## src/rtl/adder_rr_arbiter.sv

```systemverilog
// Round-robin sequencer that shares one fast_adder among `requesters` clients (IDLE -> EXEC -> RESP).
// Optional build macro ADDER_LOCK_EN adds a `lock` input that chains a client's next op onto the previous carry-out.

module adder_rr_blk #(
    parameter int width = 4
) (
    input  logic [width-1:0] a,
    input  logic [width-1:0] b,
    input  logic             ci,
    output logic [width-1:0] s,
    output logic             g,
    output logic             p
);
    logic [width:0] half;

    // g/p come from the carry-free sum so the block carry chain never waits on ci.
    assign half = {1'b0, a} + {1'b0, b};
    assign g    = half[width];
    assign p    = &(a ^ b);
    assign s    = half[width-1:0] + width'(ci);
endmodule

module fast_adder #(
    parameter int width        = 8,
    parameter int cascade_size = 4
) (
    input  logic [width-1:0] a,
    input  logic [width-1:0] b,
    input  logic             ci,
    output logic [width-1:0] s,
    output logic             co
);
    localparam int nblk = width / cascade_size;

    logic [nblk:0]   c;
    logic [nblk-1:0] g;
    logic [nblk-1:0] p;

    assign c[0] = ci;

    for (genvar j = 0; j < nblk; j++) begin : g_blk
        adder_rr_blk #(.width(cascade_size)) u_blk (
            .a  (a[j*cascade_size +: cascade_size]),
            .b  (b[j*cascade_size +: cascade_size]),
            .ci (c[j]),
            .s  (s[j*cascade_size +: cascade_size]),
            .g  (g[j]),
            .p  (p[j])
        );
        assign c[j+1] = g[j] | (p[j] & c[j]);
    end

    assign co = c[nblk];
endmodule

module adder_rr_arbiter #(
    parameter int requesters   = 4,
    parameter int sel_width    = 2,
    parameter int word_width   = 8,
    parameter int cascade_size = 4
) (
    input  logic                             clk,
    input  logic                             reset,
    input  logic [requesters-1:0]            req,
    input  logic [requesters*word_width-1:0] A_IN,
    input  logic [requesters*word_width-1:0] B_IN,
    input  logic [requesters-1:0]            CI_IN,
`ifdef ADDER_LOCK_EN
    input  logic [requesters-1:0]            lock,
`endif
    output logic [requesters-1:0]            gnt,
    output logic [sel_width-1:0]             gnt_id,
    output logic                             busy,
    output logic [word_width-1:0]            R_OUT,
    output logic                             C_OUT,
    output logic [requesters-1:0]            res_valid
);
    typedef enum logic [1:0] {
        IDLE = 2'd0,
        EXEC = 2'd1,
        RESP = 2'd2
    } state_t;

    localparam logic [requesters-1:0] one_hot0 = {{(requesters-1){1'b0}}, 1'b1};

    state_t                state;
    logic [sel_width-1:0]  ptr;
    logic [word_width-1:0] op_a;
    logic [word_width-1:0] op_b;
    logic                  op_ci;

    logic                  win_hit;
    logic [sel_width-1:0]  win_id;
    logic [sel_width-1:0]  cand;
    logic                  win_ci;

    logic [word_width-1:0] sum;
    logic                  sum_co;
    logic                  lock_take;

`ifdef ADDER_LOCK_EN
    logic lock_flag;

    // A locked owner that still requests jumps the round-robin order once.
    assign lock_take = lock_flag & req[gnt_id];

    always_ff @(posedge clk or negedge reset) begin
        if (!reset) begin
            lock_flag <= 1'b0;
        end else if (state == EXEC) begin
            lock_flag <= lock[gnt_id];
        end else if (state == IDLE && lock_flag && !req[gnt_id]) begin
            lock_flag <= 1'b0;
        end
    end
`else
    assign lock_take = 1'b0;
`endif

    // Power-of-two client count lets the pointer wrap by plain truncation.
    always_comb begin
        win_hit = 1'b0;
        win_id  = '0;
        cand    = '0;
        for (int i = 1; i <= requesters; i++) begin
            cand = ptr + sel_width'(i);
            if (!win_hit && req[cand]) begin
                win_hit = 1'b1;
                win_id  = cand;
            end
        end
        if (lock_take) begin
            win_hit = 1'b1;
            win_id  = gnt_id;
        end
    end

    assign win_ci = lock_take ? C_OUT : CI_IN[win_id];

    fast_adder #(
        .width        (word_width),
        .cascade_size (cascade_size)
    ) u_add (
        .a  (op_a),
        .b  (op_b),
        .ci (op_ci),
        .s  (sum),
        .co (sum_co)
    );

    always_ff @(posedge clk or negedge reset) begin
        if (!reset) begin
            state     <= IDLE;
            ptr       <= sel_width'(requesters - 1);
            gnt       <= '0;
            gnt_id    <= '0;
            busy      <= 1'b0;
            R_OUT     <= '0;
            C_OUT     <= 1'b0;
            res_valid <= '0;
            op_a      <= '0;
            op_b      <= '0;
            op_ci     <= 1'b0;
        end else begin
            case (state)
                IDLE: begin
                    if (win_hit) begin
                        gnt    <= one_hot0 << win_id;
                        gnt_id <= win_id;
                        ptr    <= win_id;
                        op_a   <= A_IN[win_id*word_width +: word_width];
                        op_b   <= B_IN[win_id*word_width +: word_width];
                        op_ci  <= win_ci;
                        busy   <= 1'b1;
                        state  <= EXEC;
                    end
                end
                EXEC: begin
                    gnt       <= '0;
                    R_OUT     <= sum;
                    C_OUT     <= sum_co;
                    res_valid <= one_hot0 << gnt_id;
                    state     <= RESP;
                end
                RESP: begin
                    res_valid <= '0;
                    busy      <= 1'b0;
                    state     <= IDLE;
                end
                default: begin
                    gnt       <= '0;
                    res_valid <= '0;
                    busy      <= 1'b0;
                    state     <= IDLE;
                end
            endcase
        end
    end
endmodule

```

## config.mk

```make
export PLATFORM = asap7
export DESIGN_NAME = adder_rr_arbiter
export DESIGN_NICKNAME = d
export VERILOG_FILES = /design/src/rtl/adder_rr_arbiter.sv
export SDC_FILE = /design/constraint.sdc
export NUM_CORES = 1
export LEC_CHECK = 0
export ABC_AREA = 1
export BUFFER_PORTS_ARGS = -buffer_cell BUFx2_ASAP7_75t_R
export CORE_ASPECT_RATIO = 0.75
export CORE_MARGIN = 1
export CORE_UTILIZATION = 62
export CORNER = BC
export CTS_BUF_LIST = BUFx4_ASAP7_75t_R BUFx8_ASAP7_75t_R
export CTS_CLUSTER_SIZE = 40
export DETAILED_ROUTE_END_ITERATION = 8
export PLACE_DENSITY = 0.93
export SLEW_MARGIN = 10
export SYNTH_ARGS = -nofsm -noshare
export SYNTH_HDL_FRONTEND = slang
export SYNTH_HIERARCHICAL = 1
export SYNTH_MINIMUM_KEEP_SIZE = 0
export SYNTH_SLANG_ARGS = --single-unit
export TNS_END_PERCENT = 1
```

## constraint.sdc

```tcl
# times in ps, capacitances in fF
create_clock -name clk -period 490 [get_ports clk]
set_input_delay 24.5 -clock clk [delete_from_list [all_inputs] [get_ports clk]]
set_output_delay 24.5 -clock clk [all_outputs]
set_load 10 [all_outputs]
```

==> flow_metrics.py, run 1 <==
metrics = {
    "status": {
        "status": "complete, no violations",
    },
    "setup_path": {
        "cpMostUsedCell": "NOR2x2",
        "rr_worst_depth": 11,
        "worstPathArrival_ps": 448,
        "timing.rr.start": "ptr[0]$_DFFE_PN1P_",
        "endpoint_kind": "flop",
        "max_stage_delay_ps": 99,
        "worstPathMaxFanout": 35,
        "rrSetupSlack_ps": 71,
        "cp_slowest_cell": "DFFASRHQNx1",
        "path_cells": "NAND2x1 -> INVx1 -> NOR2x2 -> NOR2x2 -> NOR2x2 -> NAND2x2 -> NOR2x2 -> INVx5 -> NAND2x1 -> AND2x2 -> AO22x1",
        "cp-start-kind": "flop",
        "rr_endpoint": "gnt[0]$_DFFE_PN0P_",
        "critPathRequiredTime_ps": 520,
        "crit_type": "reg -> reg",
    },
    "clocking": {
        "cts_setup_buffers": 0,
        "root_buffer": "BUFx4",
        "ctsHoldBuffers": 0,
        "clockBufferDepth": 2,
        "clk_latency_ps": 42,
        "cts_resized": 0,
        "cts_tree": "built",
        "cts_sinks": 41,
        "cts_max_level": 2,
        "clk_pin_slew_worst_paths_ps": 18,
        "cts_made_buffers": 5,
    },
    "die": {
        "die_area_um2": 134.8,
        "die_x_um": 13.08,
        "rows": 30,
        "initial_core_util_pct": 63.94,
        "io_pins": 94,
        "coreArea_um2": 89.23,
        "die_h_um": 10.31,
    },
    "sta": {
        "tightest_slew_ps": 159.9,
        "post-route-period-util_pct": 85.44,
        "fin_ws_ps": 71.33,
        "hold_violations": 0,
        "skew_ps": 2.801,
        "fmax_mhz": 2389,
        "rsz0062_at_grt": "false",
        "period_needed_ps": 418.7,
        "setup_viol": 0,
        "maxSlewViolCount": 0,
        "max_slew_margin_pct": 50.04,
        "fin_tns_setup_ps": 0,
    },
    "placed_design": {
        "dp.final_hpwl_um": 841.6,
        "portBuffers": 93,
        "dp_slack_ps": 81.74,
        "routabilityCongestion": 0.5774,
        "place_area_um2": 64.74,
    },
    "finish": {
        "fin_area_um2": 65.51,
        "area_growth_pct": 14.82,
        "nNetsFinal": 620,
        "diodes": 0,
        "drive_above_1_share_pct": 32.10,
        "final_util_pct": 73.41,
    },
    "synthesis": {
        "synthAdderAreaFrac_pct": 1.891,
        "ys_async_sr_fraction_pct": 100.0,
        "yosysTopAreaCell": "DFFASRHQNx1",
        "syn-cell-area_um2": 57.05,
        "yosysTopAreaCellShare_pct": 27.24,
        "yosys.area_share.simple_pct": 31.31,
        "synth_compound_area_share_pct": 23.84,
        "synth_comb_area_leader": "simple AND/OR/NAND/NOR gates",
        "yosysSeqAreaShare_pct": 27.24,
        "synth_xor_area_share_pct": 5.290,
        "synth_ff_type": "DFFASRHQNx1",
        "ys_ff_latch": 41,
        "synth.area.top_cells": "DFFASRHQNx1, NOR3x1, OAI21x1, AND3x4, AOI21x1",
        "syn_avg_cell_area_um2": 0.1342,
        "ys_warn_count": 35,
        "synth.distinct_cells": 34,
        "synthCells": 425,
    },
    "drt": {
        "drt_iter0_drc": 122,
        "totalWireLength_um": 1036,
        "wl_per_cell_um": 1.721,
        "vias": 3979,
        "drt.antenna.violating_nets": 0,
        "first_pass_iters": 4,
        "vias_per_cell": 6.610,
        "drc": 0,
    },
    "hold_path": {
        "hold_path_class": "in -> async",
    },
    "global_route": {
        "use_m3_pct": 17.53,
        "grt_pass1_wl_um": 1788,
        "grt_pass1_vias": 3865,
        "m4_usage_pct": 3.895,
        "grt-ovfl-total": 0,
        "grt.busiest_layer": "M2",
        "grt_max_degree": 42,
        "grt.m2_usage_pct": 24.58,
        "grt_use_total_pct": 9.882,
    },
    "flow_run": {
        "max-cap-violations": 0,
    },
}
==> worst max path at each step <==
stage | start | to | slack [ps] | depth (start not counted)
2_1_floorplan | op_b[2]$_DFFE_PN0P_ | R_OUT[5]$_DFFE_PN0P_ | 240 | 12
4_1_cts | ptr[0]$_DFFE_PN1P_ | gnt[0]$_DFFE_PN0P_ | 80 | 11
3_3_place_gp | ptr[0]$_DFFE_PN1P_ | gnt[0]$_DFFE_PN0P_ | 93 | 11
5_1_grt | ptr[0]$_DFFE_PN1P_ | gnt[3]$_DFFE_PN0P_ | 55 | 11
6_report | ptr[0]$_DFFE_PN1P_ | gnt[0]$_DFFE_PN0P_ | 71 | 11
3_5_place_dp | ptr[0]$_DFFE_PN1P_ | gnt[0]$_DFFE_PN0P_ | 82 | 11
==> layout make-up <==
cell class,instances,area (µm²)
Tie cell,41,1.793
Clock inverter,1,0.08748
Multi-Input combinational cell,288,35.56
Timing Repair Buffer,95,6.955
Fill cell,426,23.72
Sequential cell,41,15.54
Clock buffer,6,0.6853
Tap cell,60,1.750
Inverter,70,3.135
==> Yosys cell counts, types with 4 or more instances <==
cell,n
INVx1,68
OAI21x1,42
DFFASRHQNx1,41
NAND2x1,35
NOR3x1,34
AO21x1,31
AOI21x1,28
AND3x4,19
OA21x2,17
AND3x1,12
NOR2x1,12
BUFx2,11
NAND2x2,8
XOR2x1,8
AND2x2,7
XOR2x2,7
BUFx3,6
NOR2x2,6
AO22x1,4
AO32x1,4
FAx1,4
==> kinds of logic after synthesis <==
kind of cell | after synthesis
xor gates and xnor gates | 18
and+or+nand+nor | 138
AOI/OAI and AO/OA | 126
adders and majority gates | 6
DFF | 41
other | 1
buffers and inverters | 95
==> worst max-delay path, delay by kind of cell (launching register included) <==
family,cells,cell delay (ps)
and+or+nand+nor,8,198
DFF,1,99
buffers and inverters,2,71
AOI/OAI and AO/OA,1,16
==> routing by layer <==
metal  wire [µm]  share of wire, %
M4           144                14
M7             0                 0
M2           381                37
M3           469                45
M6             0                 0
M5            42               4.1
==> flip-flops by register name (all words and copies together) (netlist names) <==
| signal | cells |
|---|---|
| op_b | 8 |
| busy | 1 |
| R_OUT | 8 |
| res_valid | 4 |
| gnt | 4 |
| state | 2 |
| op_ci | 1 |
| gnt_id | 2 |
| ptr | 2 |
| C_OUT | 1 |
| op_a | 8 |
==> stage by stage <==
| step | hold slack (ps) | instances |
|---|---|---|
| floorplan | -1.292 | 465 |
| global placement | 45.44 | 595 |
| detailed placement | 46.29 | 595 |
| CTS | 6.870 | 602 |
| global route | 5.668 | 602 |
| finish | 3.194 | 602 |
==> cell usage in the layout, fill, tap and decap left out, drive strengths merged <==
| cell type | count |
|---|---|
| BUF | 101 |
| INV | 71 |
| NAND2 | 43 |
| OAI21 | 42 |
| DFFASRHQN | 41 |
| TIEHI | 41 |
| NOR3 | 34 |
| AO21 | 31 |
| AND3 | 31 |
| AOI21 | 28 |
| NOR2 | 18 |
| OA21 | 17 |
| XOR2 | 15 |
| AND2 | 8 |
| AO32 | 4 |
| AO22 | 4 |
| FA | 4 |
| NAND3 | 3 |
| XNOR2 | 3 |
| MAJ | 2 |
| OR2 | 1 |
Power of run 1 is not shown: default switching activity piles up to over one toggle a cycle in this logic, so the estimate is an artifact.
==> run 2: changes to the inputs <==
Settings changed: CORE_UTILIZATION 62 to 58, PLACE_DENSITY 0.93 to 0.88.
Clock period 490 ps to 406 ps, I/O delays scaled along.
==> run 2 against run 1 <==
The run now ends with hold timing unresolved. Clock skew hardly changed. Non-clock buffer count grew 4. Core utilization fell by 4.0 points. Routed wire length grew 6.3%. Die area grew 5.7%. Global-route usage barely moved. First-iteration DRC count fell by 64%. Via count increased by 2.1%. Sequential share of layout area down 0.24 points. Critical path type unchanged. Highest routed layer unchanged.
==> flow_metrics.py, run 2 (synthesis results as in run 1) <==
metrics = {
    "status": {
        "status": "finished, violations left",
        "violations": "hold timing",
    },
    "sta": {
        "rsz0062_at_grt": "false",
        "period_needed_ps": 348.3,
        "post-route-period-util_pct": 85.78,
        "setup_viol": 0,
        "fmax_mhz": 2871,
        "holdWs_ps": -1.079,
        "hold_violations": 4,
        "skew_ps": 2.771,
        "maxSlewViolCount": 0,
        "tightest_slew_ps": 146.7,
        "fin_tns_setup_ps": 0,
        "max_slew_margin_pct": 54.17,
    },
    "drt": {
        "vias": 4063,
        "wl_per_cell_um": 1.808,
        "drt.antenna.violating_nets": 0,
        "totalWireLength_um": 1101,
        "drt_iter0_drc": 44,
        "drc": 0,
        "first_pass_iters": 3,
        "vias_per_cell": 6.672,
    },
    "clocking": {
        "cts_max_level": 2,
        "cts_made_buffers": 5,
        "ctsHoldBuffers": 0,
        "cts_resized": 0,
        "root_buffer": "BUFx4",
        "cts_setup_buffers": 0,
        "cts_tree": "built",
        "clk_latency_ps": 42,
        "clk_pin_slew_worst_paths_ps": 19,
        "clockBufferDepth": 2,
        "cts_sinks": 41,
    },
    "setup_path": {
        "worstPathArrival_ps": 377,
        "critical_path_buf_inv_count": 2,
        "critPathRequiredTime_ps": 435,
        "endpoint_kind": "flop",
        "worstPathMaxFanout": 35,
        "path_cells": "BUFx3 -> NOR2x2 -> NOR2x2 -> NOR2x2 -> NOR2x2 -> NAND2x2 -> NOR2x2 -> INVx5 -> AND3x4 -> NOR3x1 -> OAI21x1",
        "crit_type": "reg -> reg",
        "cp-start-kind": "flop",
        "cp_slowest_cell": "DFFASRHQNx1",
        "max_stage_delay_ps": 80,
        "crit_family": "simple AND/OR/NAND/NOR gates",
        "cpMostUsedCell": "NOR2x2",
    },
    "finish": {
        "top_regs": "R_OUT (8), op_a (8), op_b (8)",
        "diodes": 0,
        "layout_commonest_cell": "BUFx2",
        "fill_cells": 484,
        "area_growth_pct": 16.00,
        "finalNonFillerCells": 609,
        "nNetsFinal": 624,
        "drive_above_1_share_pct": 32.72,
        "mostFrequentLayoutCells": "BUFx2, INVx1, OAI21x1, DFFASRHQNx1, TIEHIx1",
    },
    "global_route": {
        "grt_max_degree": 42,
        "grt-ovfl-total": 0,
        "grt_pass1_vias": 3984,
        "grt_pass1_wl_um": 1822,
        "grt_use_total_pct": 9.883,
    },
    "placed_design": {
        "place_inst": 601,
        "dp.final_hpwl_um": 907.6,
        "portBuffers": 93,
        "routabilityCongestion": 0.5881,
    },
    "flow_run": {
        "max-cap-violations": 0,
    },
    "die": {
        "initial_core_util_pct": 59.82,
        "die_h_um": 10.59,
        "io_pins": 94,
        "die_x_um": 13.45,
        "rows": 31,
        "die_area_um2": 142.4,
        "coreArea_um2": 95.37,
    },
    "hold_path": {
        "hold_path_class": "in -> async",
    },
}
==> run 2: per-layer routing <==
layer	vias to the layer above	wire (µm)	global-route usage, %
M1	1566	-	-
M2	2159	401	23.47
M3	291	514	18.85
M4	47	137	3.452
M5	0	48	2.549
M6	0	0	0
M7	-	0	0
==> run 2: stage by stage <==
step | worst slack, ps | util [%] | instance area [µm²]
4_1_cts | 63.16 | 69.39 | 66.18
5_1_grt | 46.84 | 69.39 | 66.18
2_1_floorplan | 156.2 | - | 58.80
6_report | 57.73 | 69.39 | 66.18
3_5_place_dp | 65.92 | 68.49 | 65.32
3_3_place_gp | 71.71 | 68.49 | 65.32
==> run 2: layout make-up <==
type / instances / area [µm²] / share of cell area [%]
multi-input cells: 288 / 35.56 / 53.73
well taps: 62 / 1.808 / 2.732
flip-flops and latches: 41 / 15.54 / 23.49
inverters: 70 / 3.135 / 4.737
repair buffers: 99 / 7.480 / 11.30
clock buffers: 7 / 0.7873 / 1.190
clock inverters: 1 / 0.07290 / 0.1102
tie cells: 41 / 1.793 / 2.710
==> run 2: final timing paths <==
check | end | slack, ps | cells after the start | startpoint
setup / recovery | op_a[3]$_DFFE_PN0P_ | 58 | 11 | ptr[0]$_DFFE_PN1P_
hold / removal | R_OUT[0]$_DFFE_PN0P_ | -1 | 1 | reset
setup reg to reg | op_a[3]$_DFFE_PN0P_ | 58 | 11 | ptr[0]$_DFFE_PN1P_
hold reg to reg | res_valid[1]$_DFFE_PN0N_ | 46 | 2 | res_valid[1]$_DFFE_PN0N_
max in group asynchronous | ptr[0]$_DFFE_PN1P_ | 348 | 1 | reset
min in group clk | op_b[2]$_DFFE_PN0P_ | 1 | 5 | B_IN[2]
==> run 2: worst register-to-register path, stage delays in order (launching register included) <==
cell         delay, ps
DFFASRHQNx1         80
BUFx3               38
NOR2x2              14
NOR2x2              15
NOR2x2              11
NOR2x2              13
NAND2x2             12
NOR2x2              37
INVx5               53
AND3x4              37
NOR3x1              10
OAI21x1             14
Power of run 2 is left out for the same reason.
==> run 3: changes to the inputs <==
Settings changed: ABC_AREA 1 to not set, CORE_UTILIZATION 58 to 57, PLACE_DENSITY 0.88 to 0.87.
==> run 3 against run 2 <==
Clock-buffer cell count unchanged. Sequential share of layout area increased by 0.54 points. Routed wire length increased by 8.7%. Clock skew rose by 0.32 ps. Synthesized area down 0.49%. Cell count shrank 1.3%. Setup slack better by 27 ps. Fmax increased by 8.5%. The run now ends clean.
==> flow_metrics.py, run 3 <==
metrics = {
    "synthesis": {
        "syn-cell-area_um2": 56.78,
        "synth.area.top_cells": "DFFASRHQNx1, AO31x2, AND2x2, AOI221x1, AND4x1",
        "yosysSeqAreaShare_pct": 27.38,
        "synthTopCellsByCount": "INVx1, AND2x2, DFFASRHQNx1",
        "synth_ff_type": "DFFASRHQNx1",
        "yosysTopAreaCell": "DFFASRHQNx1",
        "syn_avg_cell_area_um2": 0.1299,
        "yosysTopAreaCellShare_pct": 27.38,
        "ys_ff_latch": 41,
        "ys_async_sr_fraction_pct": 100.0,
        "synth_most_common_cell": "INVx1",
        "synth.distinct_cells": 36,
        "synthCells": 437,
        "ys_warn_count": 35,
    },
    "die": {
        "coreArea_um2": 95.82,
        "rows": 31,
        "die_x_um": 13.52,
        "die_area_um2": 143.9,
        "initial_core_util_pct": 59.25,
        "io_pins": 94,
        "die_h_um": 10.64,
    },
    "finish": {
        "diodes": 0,
        "area_growth_pct": 13.94,
        "nNetsFinal": 616,
        "fin_area_um2": 64.69,
        "finalNonFillerCells": 601,
        "layout_commonest_cell": "BUFx2",
        "drive_above_1_share_pct": 42.49,
        "top_regs": "R_OUT (8), op_a (8), op_b (8)",
        "mostFrequentLayoutCells": "BUFx2, INVx1, AND2x2, DFFASRHQNx1, TIEHIx1",
    },
    "setup_path": {
        "critPathRequiredTime_ps": 436,
        "worstPathMaxFanout": 20,
        "cp-start-kind": "flop",
        "crit_type": "reg -> reg",
        "endpoint_kind": "flop",
        "rrSetupSlack_ps": 85,
        "worstPathArrival_ps": 351,
    },
    "sta": {
        "fmax_mhz": 3115,
        "maxSlewViolCount": 0,
        "period_needed_ps": 321.0,
        "setup_viol": 0,
        "fin_tns_setup_ps": 0,
        "skew_ps": 3.092,
        "rsz0062_at_grt": "false",
        "hold_violations": 0,
        "max_slew_margin_pct": 46.51,
        "post-route-period-util_pct": 79.06,
        "tightest_slew_ps": 171.2,
    },
    "global_route": {
        "grt_use_total_pct": 10.24,
        "grt-ovfl-total": 0,
        "grt_pass1_wl_um": 1910,
        "grt_max_degree": 52,
        "grt_pass1_vias": 4140,
    },
    "power_and_ir_drop": {
        "leakagePower_uw": 0.03331,
        "power_uw": 1412,
        "power.density_mw_per_mm2": 21820,
        "ir_drop_uv": 5228,
    },
    "drt": {
        "drt.antenna.violating_nets": 0,
        "wl_per_cell_um": 1.992,
        "first_pass_iters": 4,
        "vias_per_cell": 7.404,
        "vias": 4450,
        "drc": 0,
        "m3_wirelength_um": 592,
        "wl_m4_um": 134,
        "top_layer": "M5",
        "wl_m2_um": 415,
        "totalWireLength_um": 1197,
        "drt_iter0_drc": 143,
    },
    "clocking": {
        "root_buffer": "BUFx4",
        "clockBufferDepth": 2,
        "cts_sinks": 41,
        "cts_made_buffers": 5,
        "ctsHoldBuffers": 0,
        "cts_tree": "built",
        "cts_resized": 0,
        "cts_max_level": 2,
        "cts_setup_buffers": 0,
        "clk_pin_slew_worst_paths_ps": 17,
        "clk_latency_ps": 43,
    },
    "placed_design": {
        "portBuffers": 93,
        "place_area_um2": 63.83,
        "place_inst": 593,
        "dp.final_hpwl_um": 927.4,
        "routabilityCongestion": 0.5856,
    },
    "status": {
        "status": "complete, no violations",
    },
    "hold_path": {
        "hold_path_class": "in -> async",
    },
    "flow_run": {
        "max-cap-violations": 0,
    },
}
[run 3: changes by cell type in the layout (fill, tap and decap cells not counted), sizes merged, moves of 18 or more]
cell / before / now
NAND2: 43 / 2
OAI21: 42 / 3
AND2: 8 / 44
AND4: 0 / 34
NOR3: 34 / 0
AOI21: 28 / 4
AND3: 31 / 13
AOI221: 0 / 18
OA211: 0 / 18
OR4: 0 / 18
[run 3: final timing paths]
check                                       from  cells past startpoint               endpoint
min reg2reg                gnt_id[1]$_DFFE_PN0P_                      1  gnt_id[1]$_DFFE_PN0P_
max                           ptr[1]$_DFFE_PN1P_                      5     ptr[0]$_DFFE_PN1P_
min in group clk                         A_IN[8]                      3    op_a[0]$_DFFE_PN0P_
min                                        reset                      1     gnt[3]$_DFFE_PN0P_
max reg2reg                   ptr[1]$_DFFE_PN1P_                      5     ptr[0]$_DFFE_PN1P_
max in group asynchronous                  reset                      1     ptr[0]$_DFFE_PN1P_
[run 3: metrics by stage]
stage / setup WS [ps] / hold slack, ps / util [%]
floorplan: 156.9 / -5.492 / -
global placement: 98.96 / 45.79 / 66.62
detailed placement: 93.12 / 47.01 / 66.62
CTS: 90.54 / 3.330 / 67.51
global route: 75.77 / 0.4834 / 67.51
finish: 85.00 / 0.6503 / 67.51
[run 3: kinds of logic (layout without fill, tap and decap cells)]
kind of cell	after synthesis	count (layout)	share of synthesized area, %
AOI/OAI and AO/OA	104	104	28.99
and+or+nand+nor	154	154	25.17
xor gates and xnor gates	14	14	4.109
buffers and inverters	117	179	12.38
adders and majority gates	6	6	1.900
other	1	41	0.07704
DFF	41	41	27.38
[run 3: metal layers]
layer | GRT usage, % | vias up
M1 | - | 1695
M2 | 23.17 | 2376
M3 | 20.56 | 313
M4 | 3.347 | 66
M5 | 2.804 | 0
M6 | 0 | 0
M7 | 0 | -
[run 3: area by class of cell]
class / instances / area, µm²
inverters: 73 / 3.237
repair buffers: 98 / 7.275
flip-flops and latches: 41 / 15.54
well taps: 62 / 1.808
tie cells: 41 / 1.793
clock buffers: 7 / 0.7873
multi-input cells: 278 / 34.18
clock inverters: 1 / 0.07290
fillers: 520 / 31.13
[run 3: critical path, cell delays in order, from the launching register on]
cell and delay, ps:
DFFASRHQNx1 58, BUFx3 38, AND3x1 62, AOI221x1 87, AND2x2 44, AOI21x1 11
[run 3: report_power, final]
part	switching [µW]	internal [µW]	total (µW)
Clock	50.7	47.7	98.3
Combinational	570	422	992
Sequential	65.6	256	322
Total	686	726	1410
Power figures use the tool's default switching activity.
